--- config.mk ---
export PLATFORM = asap7
export DESIGN_NAME = pq_req_sched_flat
export DESIGN_NICKNAME = d
export VERILOG_FILES = /design/src/rtl/pq_pkg.sv /design/src/rtl/pq_req_sched_if.sv /design/src/rtl/pq_in_fifo.sv /design/src/rtl/pq_req_sched.sv /design/src/flat_wrapper.sv
export SDC_FILE = /design/constraint.sdc
export NUM_CORES = 1
export LEC_CHECK = 0
export ABC_CLOCK_PERIOD_IN_PS = 365
export BUFFER_PORTS_ARGS = -buffer_cell BUFx4_ASAP7_75t_R
export CORE_ASPECT_RATIO = 0.9
export CORE_MARGIN = 0.75
export CORE_UTILIZATION = 58
export CORNER = TC
export DETAILED_ROUTE_END_ITERATION = 16
export HOLD_SLACK_MARGIN = 8.0
export MAX_ROUTING_LAYER = M5
export PLACE_DENSITY = 0.8
export SLEW_MARGIN = 5
export SYNTH_ARGS = -nofsm -noshare
export SYNTH_HDL_FRONTEND = slang
export SYNTH_SLANG_ARGS = --single-unit
--- constraint.sdc ---
# times in ps, capacitances in fF
create_clock -name clk -period 365 [get_ports clk]
set_clock_uncertainty 20 [all_clocks]
set_input_delay 73 -clock clk [delete_from_list [all_inputs] [get_ports clk]]
set_output_delay 73 -clock clk [all_outputs]
set_load 1 [all_outputs]
--- src/rtl/pq_pkg.sv ---
// pq_pkg: shared types for the priority-queue request scheduler.
//   KEY_WIDTH / VAL_WIDTH : field widths of one queue entry
//   kv_t                  : {key, val} entry as carried on every data port
//   pq_cmd_t              : command issued to the priority queue each cycle
//   sched_state_t         : scheduler FSM states
package pq_pkg;

  localparam int KEY_WIDTH = 8;
  localparam int VAL_WIDTH = 8;

  typedef struct packed {
    logic [KEY_WIDTH-1:0] key;
    logic [VAL_WIDTH-1:0] val;
  } kv_t;

  typedef enum logic [1:0] {CMD_NONE, CMD_ENQ, CMD_DEQ, CMD_REPL} pq_cmd_t;

  typedef enum logic {ST_RUN, ST_FLUSH} sched_state_t;

endpackage

--- src/rtl/pq_req_sched_if.sv ---
// pq_req_sched_if: client channels and PQ command port of the scheduler.
//   enq_*   : enqueue request channel (valid/ready), data enq_kv
//   deq_*   : dequeue request channel (valid/ready)
//   res_*   : registered result channel (valid/ready), data res_kv
//   flush / flush_done : flush start pulse and completion pulse
//   pq_*    : command/data to the PQ and its status/top back
// master = client + PQ side, slave = scheduler side.
interface pq_req_sched_if;
  import pq_pkg::*;

  logic    enq_valid;
  kv_t     enq_kv;
  logic    enq_ready;
  logic    deq_valid;
  logic    deq_ready;
  logic    res_valid;
  kv_t     res_kv;
  logic    res_ready;
  logic    flush;
  logic    flush_done;
  pq_cmd_t pq_cmd;
  kv_t     pq_kvi;
  kv_t     pq_kvo;
  logic    pq_full;
  logic    pq_empty;

  modport master (
    output enq_valid, enq_kv, deq_valid, res_ready, flush, pq_kvo, pq_full, pq_empty,
    input  enq_ready, deq_ready, res_valid, res_kv, flush_done, pq_cmd, pq_kvi
  );

  modport slave (
    input  enq_valid, enq_kv, deq_valid, res_ready, flush, pq_kvo, pq_full, pq_empty,
    output enq_ready, deq_ready, res_valid, res_kv, flush_done, pq_cmd, pq_kvi
  );

endinterface

--- src/rtl/pq_in_fifo.sv ---
// pq_in_fifo: small synchronous FIFO buffering enqueue requests.
//   clk, rst_n : clock, asynchronous active-low reset (clears contents)
//   push, din  : write din when not full
//   pop        : drop the head when not empty
//   dout       : current head entry
//   full/empty : occupancy flags
module pq_in_fifo
  import pq_pkg::*;
#(
  parameter int FIFO_DEPTH = 4
) (
  input  logic clk,
  input  logic rst_n,
  input  logic push,
  input  logic pop,
  input  kv_t  din,
  output kv_t  dout,
  output logic full,
  output logic empty
);

  localparam int AW = $clog2(FIFO_DEPTH);
  localparam logic [AW:0] DEPTH_C = (AW+1)'(FIFO_DEPTH);

  kv_t           mem [FIFO_DEPTH];
  logic [AW-1:0] wptr;
  logic [AW-1:0] rptr;
  logic [AW:0]   count;
  logic          do_push;
  logic          do_pop;

  assign full    = (count == DEPTH_C);
  assign empty   = (count == '0);
  assign dout    = mem[rptr];
  assign do_push = push && !full;
  assign do_pop  = pop && !empty;

  // Pointers wrap naturally because the depth is a power of two.
  always_ff @(posedge clk or negedge rst_n) begin
    if (!rst_n) begin
      wptr  <= '0;
      rptr  <= '0;
      count <= '0;
      for (int i = 0; i < FIFO_DEPTH; i++) mem[i] <= '0;
    end else begin
      if (do_push) begin
        mem[wptr] <= din;
        wptr      <= wptr + 1'b1;
      end
      if (do_pop) rptr <= rptr + 1'b1;
      case ({do_push, do_pop})
        2'b10:   count <= count + 1'b1;
        2'b01:   count <= count - 1'b1;
        default: count <= count;
      endcase
    end
  end

endmodule

--- src/rtl/pq_req_sched.sv ---
// pq_req_sched: serialises client enqueue/dequeue traffic into one PQ
// command per cycle, fusing a pending enqueue and dequeue into REPL, and
// draining everything to the result port on flush.
//   clk, rst_n : clock, asynchronous active-low reset
//   bus        : pq_req_sched_if.slave (client channels + PQ port)
module pq_req_sched
  import pq_pkg::*;
#(
  parameter int FIFO_DEPTH = 4
) (
  input logic           clk,
  input logic           rst_n,
  pq_req_sched_if.slave bus
);

  sched_state_t state_q;
  sched_state_t state_d;
  pq_cmd_t      cmd;
  logic         flush_done_c;
  logic         f_full;
  logic         f_empty;
  logic         f_ne;
  logic         f_push;
  kv_t          f_head;
  logic         slot_free;
  logic         issue_pop;
  logic         issue_res;
  logic         res_valid_q;
  kv_t          res_kv_q;

  // The result slot can take a new item if empty or being drained now.
  assign slot_free = !res_valid_q || bus.res_ready;
  assign f_ne      = !f_empty;
  assign issue_pop = (cmd == CMD_ENQ) || (cmd == CMD_REPL);
  assign issue_res = (cmd == CMD_DEQ) || (cmd == CMD_REPL);

  // rst_n gates enq_ready so the client sees it low throughout reset.
  assign bus.enq_ready = rst_n && (state_q == ST_RUN) && !f_full;
  assign f_push        = bus.enq_valid && bus.enq_ready;

  pq_in_fifo #(.FIFO_DEPTH(FIFO_DEPTH)) u_fifo (
    .clk   (clk),
    .rst_n (rst_n),
    .push  (f_push),
    .pop   (issue_pop),
    .din   (bus.enq_kv),
    .dout  (f_head),
    .full  (f_full),
    .empty (f_empty)
  );

  always_ff @(posedge clk or negedge rst_n) begin
    if (!rst_n) state_q <= ST_RUN;
    else        state_q <= state_d;
  end

  // In FLUSH the FIFO head is pushed through the PQ (REPL when a result
  // slot is free, plain ENQ when the PQ is empty) so the output sequence
  // is the PQ's ordering of everything held. Commands are suppressed in
  // reset because the PQ still samples at clock edges.
  always_comb begin
    state_d      = state_q;
    cmd          = CMD_NONE;
    flush_done_c = 1'b0;
    case (state_q)
      ST_RUN: begin
        if (f_ne && bus.deq_valid && !bus.pq_empty && slot_free) cmd = CMD_REPL;
        else if (bus.deq_valid && !bus.pq_empty && slot_free)   cmd = CMD_DEQ;
        else if (f_ne && !bus.pq_full)                          cmd = CMD_ENQ;
        if (bus.flush) state_d = ST_FLUSH;
      end
      ST_FLUSH: begin
        if (f_ne && !bus.pq_empty && slot_free)       cmd = CMD_REPL;
        else if (f_ne && bus.pq_empty)                cmd = CMD_ENQ;
        else if (!f_ne && !bus.pq_empty && slot_free) cmd = CMD_DEQ;
        if (f_empty && bus.pq_empty) begin
          state_d      = ST_RUN;
          flush_done_c = 1'b1;
        end
      end
      default: state_d = ST_RUN;
    endcase
    if (!rst_n) cmd = CMD_NONE;
  end

  assign bus.pq_cmd     = cmd;
  assign bus.pq_kvi     = issue_pop ? f_head : '0;
  assign bus.deq_ready  = (state_q == ST_RUN) && issue_res;
  assign bus.flush_done = flush_done_c;
  assign bus.res_valid  = res_valid_q;
  assign bus.res_kv     = res_kv_q;

  // A reload in the same cycle as res_ready keeps res_valid high.
  always_ff @(posedge clk or negedge rst_n) begin
    if (!rst_n) begin
      res_valid_q <= 1'b0;
      res_kv_q    <= '0;
    end else if (issue_res) begin
      res_valid_q <= 1'b1;
      res_kv_q    <= bus.pq_kvo;
    end else if (bus.res_ready) begin
      res_valid_q <= 1'b0;
    end
  end

endmodule

--- src/flat_wrapper.sv ---
// flat-port wrapper written by rule: the top's interface ports become plain ports
module pq_req_sched_flat import pq_pkg::*;
#(
  parameter int FIFO_DEPTH = 4
)
  (clk, rst_n, bus_enq_valid, bus_enq_kv, bus_deq_valid, bus_res_ready, bus_flush, bus_pq_kvo, bus_pq_full, bus_pq_empty, bus_enq_ready, bus_deq_ready, bus_res_valid, bus_res_kv, bus_flush_done, bus_pq_cmd, bus_pq_kvi);
  pq_req_sched_if bus_i ();
  input logic clk;
  input logic rst_n;
  input wire logic [$bits(bus_i.enq_valid)-1:0] bus_enq_valid;
  input wire logic [$bits(bus_i.enq_kv)-1:0] bus_enq_kv;
  input wire logic [$bits(bus_i.deq_valid)-1:0] bus_deq_valid;
  input wire logic [$bits(bus_i.res_ready)-1:0] bus_res_ready;
  input wire logic [$bits(bus_i.flush)-1:0] bus_flush;
  input wire logic [$bits(bus_i.pq_kvo)-1:0] bus_pq_kvo;
  input wire logic [$bits(bus_i.pq_full)-1:0] bus_pq_full;
  input wire logic [$bits(bus_i.pq_empty)-1:0] bus_pq_empty;
  output wire logic [$bits(bus_i.enq_ready)-1:0] bus_enq_ready;
  output wire logic [$bits(bus_i.deq_ready)-1:0] bus_deq_ready;
  output wire logic [$bits(bus_i.res_valid)-1:0] bus_res_valid;
  output wire logic [$bits(bus_i.res_kv)-1:0] bus_res_kv;
  output wire logic [$bits(bus_i.flush_done)-1:0] bus_flush_done;
  output wire logic [$bits(bus_i.pq_cmd)-1:0] bus_pq_cmd;
  output wire logic [$bits(bus_i.pq_kvi)-1:0] bus_pq_kvi;
  assign bus_i.enq_valid = bus_enq_valid;
  assign bus_i.enq_kv = bus_enq_kv;
  assign bus_i.deq_valid = bus_deq_valid;
  assign bus_i.res_ready = bus_res_ready;
  assign bus_i.flush = bus_flush;
  assign bus_i.pq_kvo = bus_pq_kvo;
  assign bus_i.pq_full = bus_pq_full;
  assign bus_i.pq_empty = bus_pq_empty;
  assign bus_enq_ready = bus_i.enq_ready;
  assign bus_deq_ready = bus_i.deq_ready;
  assign bus_res_valid = bus_i.res_valid;
  assign bus_res_kv = bus_i.res_kv;
  assign bus_flush_done = bus_i.flush_done;
  assign bus_pq_cmd = bus_i.pq_cmd;
  assign bus_pq_kvi = bus_i.pq_kvi;
  pq_req_sched #(.FIFO_DEPTH(FIFO_DEPTH)) u_core (.clk(clk), .rst_n(rst_n), .bus(bus_i));
endmodule
==> results list, run 1 <==
- Area fraction in compound gates after synthesis: a little over a fifth
* Critical path capture point type: output pin
- Finished Cell Area: a little over 80 um2
- For this run the aggregate overflow at the end of global routing stands at 0.
* Highest achievable clock rate: roughly 2.6 GHz
- Largest net degree at the start of global routing: 79
- Post-synthesis cell count: ~450
- The floorplan step defined a die boundary enclosing approximately 150 um2.
- Setup violations remaining at the end of the flow were counted as 17.
- Critical path data required time: 272 ps
* Largest incremental delay on the critical path: approximately 66 ps
- Commonest register cell after synthesis: DFFASRHQNx1_ASAP7_75t_R
- Switching fraction of total power: 32.7%
* Xor and xnor area share after synthesis: 1.46%
* Area overhead of the layout relative to synthesis: 21.1%
* Layout Nets: between 600 and 700
- Simple-Gate Fraction of Synth Area: roughly 18%
* Arrival time of data at the critical path endpoint: 299 ps
* Placer congestion estimate: roughly 0.57
- Core footprint: ~110 um2
- Across the VDD grid, the largest voltage drop is ~7.9 mV.
- Worst-margin pin slew: approximately 230 ps
* Global-route wire length before repair: between 1500 and 2000 um
- Top fanout value on the critical path: 18
- In this run the worst hold path is classified as input port to register.
- At the later pin of the worst-skew pair, clock insertion delay measures approximately 64 ps.
- Biggest area consumer among synthesized cells: DFFASRHQNx1_ASAP7_75t_R
- By count the netlist is led by 89 x DFFASRHQNx1_ASAP7_75t_R, 80 x NOR2x1_ASAP7_75t_R, 63 x AO21x1_ASAP7_75t_R.
- For this run, the number of Yosys warnings is 1.
* Largest family of logic cells by synthesized area: compound AO/OA/AOI/OAI gates
- Final hold analysis gives a worst-case slack of between 10 and 15 ps.
- For this design, the slowest cell found on the critical path is DFFASRHQNx1_ASAP7_75t_R.
* Post-Synthesis Cell Area: 66.8 um2
* Area after detailed placement: 78.5 um2
- Mean number of vias per cell: 6.39
- For this run, the total global-route usage over all layers was measured as 13.2%.
- Proportion of netlist area held by the largest area contributor: between 50% and 60%
- Most numerous cell in the Yosys netlist: DFFASRHQNx1_ASAP7_75t_R
- Number of clock buffers inserted by TritonCTS: 9
- Sequential cells burn roughly 40% of the power.
* Final routed DRC violation total: 0
- Router iterations before antenna repair: 4
* # diodes: 0
* Antenna Violating Nets Remaining: 0
* WL final: roughly 1200 um
- Worst-case clock buffer depth: 2
* Ordered list of cells on the worst path: OR4x1 -> OA211x2 -> NAND2x2 -> INVx5 -> OA21x2 -> BUFx6f
* Share of total power in the clock network: between 10% and 20%
* Failing checks: setup timing
- CTS tree: done
- Clock Root Buffer: BUFx4_ASAP7_75t_R
* P_int: around 900 uW
- Yosys reg bits: 89
* Count of pins over their slew limit: 0
- The number of failing hold endpoints at the final stage was 0.
* Switching power summed over all nets: roughly 440 uW
- Mean routed wirelength per cell: ~1.7 um
- Fraction of final layout cells sized beyond drive strength 1: a little under a third
- LEAKAGE: roughly 0.057 uW
* Average footprint of a synthesized cell: between 0.1 and 0.15 um2
- Power density relative to cell area: around 16000 nW/um2
- Run status: complete, but fails checks
- Initial core utilization: 59.3%
- Total number of vias: ~4.4k
- Proportion of power drawn by combinational gates: 47.1%
* Post-route clock period utilization: 107%
* Filler cell count in the final layout: between 500 and 600
- Number of H-tree branching levels: 3
* Worst-path clk slew: about 24 ps
* Unrepaired setup endpoints after global routing: yes
- Maximum Capacitance Violations: 0
- Counting I/O delays and the setup requirement, the final critical path takes just under 400 ps.
- Die Y: between 10 and 15 um
- After the first detailed-routing iteration, the DRC count stood at 92.
* Clock Sinks: 89
* Startpoint-to-endpoint class of the critical path: register to output pin
- During I/O placement, the number of pins put on the boundary was 78.
- The share of the Yosys chip area taken by registers is 50.5%.
- Die X-Extent: between 10 and 15 um
- After synthesis, the cell types taking the most area are DFFASRHQNx1_ASAP7_75t_R 50%, NOR2x1_ASAP7_75t_R 10%, AO21x1_ASAP7_75t_R 8.2%.
- The initialized floorplan defines 37 standard-cell rows.
- Count of port buffers added during placement: 77
* Count of cell types in the netlist: 28
- Summing the areas of all fa, ha and maj instances in the mapped netlist gives 0% of the synthesized area.
* Startpoint types: register
- In the synthesized netlist the async set-or-reset flop fraction comes to 100%.
- The worst pin sits at a relative slew slack of 27.4%.
* Vias in the first global route: approximately 4.2k
- Slack of the critical path: -27.1 ps
- Half-perimeter wire length of the detailed placement result: ~790 um
## layer usage
metal  track usage, %  up-vias  routed length [um]
M5               4.03        0                  53
M2               23.6     2392                 438
M4               2.98       60                 111
M7                  -        -                   0
M1                  -     1698                   -
M3               19.5      274                 559
M6                  -        0                   0
## layout by cell type (no fill, tap or decap), drive strengths merged
cell type	instances
OA22	1
AOI21	1
OR2	1
AO21	81
BUF	105
AND5	2
OR4	2
XNOR2	6
NAND2	37
OA211	34
TIEHI	89
AO31	1
OA21	20
AND2	1
OAI21	2
AND3	7
INV	59
NOR2	80
DFFASRHQN	89
## sequential cells by signal, summed over array words and instances (netlist names)
signal,flops
u_core.bus.res_kv,16
u_core.u_fifo.mem,64
u_core.u_fifo.wptr,2
u_core.u_fifo.count,3
u_core.u_fifo.rptr,2
u_core.state_q,1
u_core.bus.res_valid,1
## critical path, delay by kind of cell (launching register included)
kind | cells | cell delay, ps
AO/OA/AOI/OAI | 2 | 70
flip-flops | 1 | 66
buffers and inverters | 2 | 34
AND/OR/NAND/NOR | 2 | 58
## stage by stage
step | TNS (ps) | util (%) | total power [uW] | worst slack [ps] | instances
after floorplan | 0 | - | 1010 | 28.3 | 541
after global placement | -123 | 69.6 | 1140 | -9.12 | 675
after detailed placement | -157 | 69.6 | 1150 | -11.2 | 675
after CTS | -375 | 71.7 | 1330 | -24.6 | 691
after global routing | -545 | 71.8 | 1380 | -35.2 | 692
final | -395 | 71.8 | 1330 | -27.1 | 692
## cells by family after synthesis
logic type	count (synthesis)
compound gates	140
xor+xnor	6
simple gates	130
other cells	1
buf+inv	87
flops	89
## worst paths after layout
check / startpoint / endpoint / slack [ps] / depth (start not counted)
max: u_core.bus.res_valid$_DFFE_PN0P_ / bus_pq_kvi[2] / -27 / 6
min: bus_flush / u_core.state_q$_DFF_PN0_ / 13 / 3
max reg2reg: u_core.u_fifo.count[1]$_DFFE_PN0P_ / u_core.u_fifo.mem[9]$_DFFE_PN0P_ / 60 / 6
min reg2reg: u_core.u_fifo.mem[8]$_DFFE_PN0P_ / u_core.u_fifo.mem[8]$_DFFE_PN0P_ / 52 / 2
max in group asynchronous: rst_n / u_core.bus.res_kv[2]$_DFFE_PN0P_ / 158 / 4
min in group asynchronous: rst_n / u_core.bus.res_valid$_DFFE_PN0P_ / 25 / 3
## timing repair
| action | CTS | global route |
|---|---|---|
| resized for setup | 34 | 1 |
| gates cloned | 0 | 0 |
| hold buffers | 1 | 0 |
| setup buffers | 1 | 1 |
| hold endpoints to repair | 11 | 0 |
| setup endpoints to repair | 17 | 17 |
## power by group through the flow
stage / clock network (uW) / registers [uW] / logic, uW
floorplan: 0 / 550 / 465
global placement: 0 / 552 / 592
detailed placement: 0 / 555 / 599
CTS: 161 / 547 / 627
global route: 170 / 554 / 659
finish: 158 / 546 / 628
## cell type report
cell class                      instances  area (um2)  area share, %
Multi-Input combinational cell        276        27.2           33.5
Timing Repair Buffer                   91        9.89           12.2
Inverter                               59        2.64           3.26
Sequential cell                        89        33.7           41.7
Tap cell                               74        2.16           2.67
Clock buffer                           14        1.49           1.84
Tie cell                               89        3.89           4.81
Power figures use the tool's default switching activity.
==> inputs of run 2 (changes only) <==
--- a/config.mk
+++ b/config.mk
@@ -8,13 +8,13 @@
 export ABC_CLOCK_PERIOD_IN_PS = 365
 export BUFFER_PORTS_ARGS = -buffer_cell BUFx4_ASAP7_75t_R
 export CORE_ASPECT_RATIO = 0.9
-export CORE_MARGIN = 0.75
+export CORE_MARGIN = 2.5
 export CORE_UTILIZATION = 58
 export CORNER = TC
 export DETAILED_ROUTE_END_ITERATION = 16
 export HOLD_SLACK_MARGIN = 8.0
 export MAX_ROUTING_LAYER = M5
-export PLACE_DENSITY = 0.8
+export PLACE_DENSITY = 0.82
 export SLEW_MARGIN = 5
 export SYNTH_ARGS = -nofsm -noshare
 export SYNTH_HDL_FRONTEND = slang
==> run 2 against run 1 <==
The flow still finishes with violations (setup timing); total power grew 1.9%; worst setup slack gained 1.5 ps; wire length grew 13%; register-to-register slack lost 6 ps; critical path depth is the same.
==> results list, run 2 (synthesized netlist as in run 1, its figures left out) <==
* Antenna Violating Nets Remaining: 0
- CTS tree: done
- Routability-driven placement finished with a final weighted congestion of roughly 0.60.
- For this run, the total global-route usage over all layers was measured as 8.52%.
* Worst-margin pin slew: between 100 and 150 ps
- Summed over all failing endpoints, the final setup total negative slack is -406 ps.
- Critical path data required time: roughly 270 ps
* Number of clock buffers inserted by TritonCTS: 9
* Final routed DRC violation total: 0
* Clock Sinks: 89
- Commonest cells after routing, fill and taps aside: 89 x DFFASRHQNx1_ASAP7_75t_R, 89 x TIEHIx1_ASAP7_75t_R, 80 x NOR2x1_ASAP7_75t_R
* FF-to-FF setup slack: 54 ps
- Global routing finished with a remaining overflow of 0.
* Filler cell count in the final layout: between 500 and 600
- In this run the clock root is driven by a BUFx4_ASAP7_75t_R.
- The max-slew violation count is 0.
* Largest net degree at the start of global routing: between 70 and 80
- The number of failing hold endpoints at the final stage was 0.
- Mean routed wirelength per cell: roughly 1.9 um
- Wire segments on M4 add up to approximately 220 um in the final route.
* Maximum Capacitance Violations: 0
* Top fanout value on the critical path: 18
- For the worst-skew pair, the clock arrives at the later sink with an insertion delay of 64 ps.
- The floorplan step defined a core boundary enclosing around 110 um2.
* # diodes: 0
- The via count of the first global-routing pass was approximately 4.2k.
- Dividing total power by cell area gives a power density of 16700 nW/um2.
- After layout, the worst setup slack is -25.6 ps.
- The checks that failed: setup timing.
- Final setup viols: 17
* Area overhead of the layout relative to synthesis: 21.6%
- The H-tree was split into 3 levels.
- The detailed router finished its first iteration with approximately 130 violations.
- Die Y: 15.2 um
- Layout Nets: about 660
- For this configuration, the core starts out at a cell density of about 61%.
- Routed wl M3: 618 um
- Worst-path clk slew: between 20 and 30 ps
- The worst setup path is of the register to output pin kind.
- Max FFs per register: 64
- The run finished, with violations left.
- Rel. slew slack: around 58%
- The register with the most flip-flops in the final layout is u_core.u_fifo.mem.
- For the finished layout, the period the worst path requires is about 400 ps.
* Mean number of vias per cell: roughly 6.3
- Of the available clock period, the critical path in the final layout requires 107%.
- Static timing analysis puts the maximum clock frequency at 2.56 GHz.
- Startpoint types: register
- The count of buffers added on input and output ports is between 70 and 80.
- Global-route wire length before repair: around 2100 um
- From left edge to right edge, the die measures between 15 and 20 um.
* LEAKAGE: a little under 0.06 uW
* Overall die area: 248 um2
* Arrival time of data at the critical path endpoint: 298 ps
- Critical path capture point type: output pin
* WL final: 1310 um
* Number of I/O pins: between 70 and 80
- Total number of vias: between 4k and 5k
* DRT M2 WL: about 430 um
- The path class of the tightest hold or removal check is input port to register.
- Worst hold-check slack: 13.1 ps
* Fraction of final layout cells sized beyond drive strength 1: a little under a third
- Unrepaired setup endpoints after global routing: yes
- Once detailed placement completed, the half-perimeter wirelength came to 933 um.
- The longest clock path from root to sink contains 2 buffers.
* Max VDD drop: 8.14 mV
- The first detailed-routing pass took 4 iterations.
- Placement Rows: 36
==> run 2: cell count changes in the layout (fill, tap and decap cells not counted), sizes merged <==
cell,previous run,this run
BUF,105,104
INV,59,62
==> run 2: per-stage QoR <==
stage               instances  setup WS [ps]  cell area [um2]  utilization [%]  power, uW
floorplan                 541           28.3             70.7                -       1010
global placement          673          -8.87             78.5             71.9       1150
detailed placement        673          -10.7             78.5             71.9       1160
CTS                       690          -25.6             81.1             74.3       1360
global route              692          -35.1             81.3             74.5       1410
finish                    692          -25.6             81.3             74.5       1360
==> run 2: critical path: stages (launching register included) <==
cell	delay (ps)
DFFASRHQNx1_ASAP7_75t_R	66
OR4x1_ASAP7_75t_R	39
OA211x2_ASAP7_75t_R	43
NAND2x2_ASAP7_75t_R	20
INVx5_ASAP7_75t_R	18
OA21x2_ASAP7_75t_R	25
BUFx6f_ASAP7_75t_R	17
==> run 2: report_power, final <==
| group | switching [uW] | internal (uW) |
|---|---|---|
| Sequential | 92.7 | 453 |
| Combinational | 259 | 373 |
| Clock | 96.4 | 83.0 |
| Total | 448 | 909 |
==> run 2: worst paths after layout <==
check	startpoint	end	depth (start not counted)
min in group asynchronous	rst_n	u_core.u_fifo.mem[24]$_DFFE_PN0P_	2
hold reg to reg	u_core.u_fifo.mem[8]$_DFFE_PN0P_	u_core.u_fifo.mem[8]$_DFFE_PN0P_	2
hold / removal	bus_pq_kvo[7]	u_core.bus.res_kv[7]$_DFFE_PN0P_	2
setup / recovery	u_core.bus.res_valid$_DFFE_PN0P_	bus_pq_kvi[2]	6
max in group asynchronous	rst_n	u_core.u_fifo.mem[29]$_DFFE_PN0P_	2
setup reg to reg	u_core.u_fifo.count[1]$_DFFE_PN0P_	u_core.u_fifo.mem[29]$_DFFE_PN0P_	6
==> run 2: final cells by class <==
cell class                 count  area, um2  share of cell area, %
sequential                    89       33.7                   41.5
multi-input combinational    276       27.2                   33.4
timing repair buffer          91       9.94                   12.2
tie                           89       3.89                   4.79
inverter                      59       2.64                   3.25
tap                           72       2.10                   2.58
clock buffer                  13       1.57                   1.94
clock inverter                 3      0.248                  0.305
==> run 2: timing repair <==
| action | CTS | global route |
|---|---|---|
| resized for setup | 34 | 1 |
| hold endpoints to repair | 0 | 1 |
| hold buffers | 0 | 1 |
| setup buffers | 1 | 1 |
| endpoints found under the setup margin | 17 | 17 |
==> run 2: per-layer routing <==
| metal | global-route usage, % | share of wire [%] | up-vias |
|---|---|---|---|
| M1 | - | - | 1700 |
| M5 | 1.65 | 3.1 | 0 |
| M3 | 12.7 | 47 | 294 |
| M4 | 4.72 | 17 | 38 |
| M2 | 13.1 | 33 | 2338 |
| M7 | - | 0 | - |
| M6 | - | 0 | 0 |
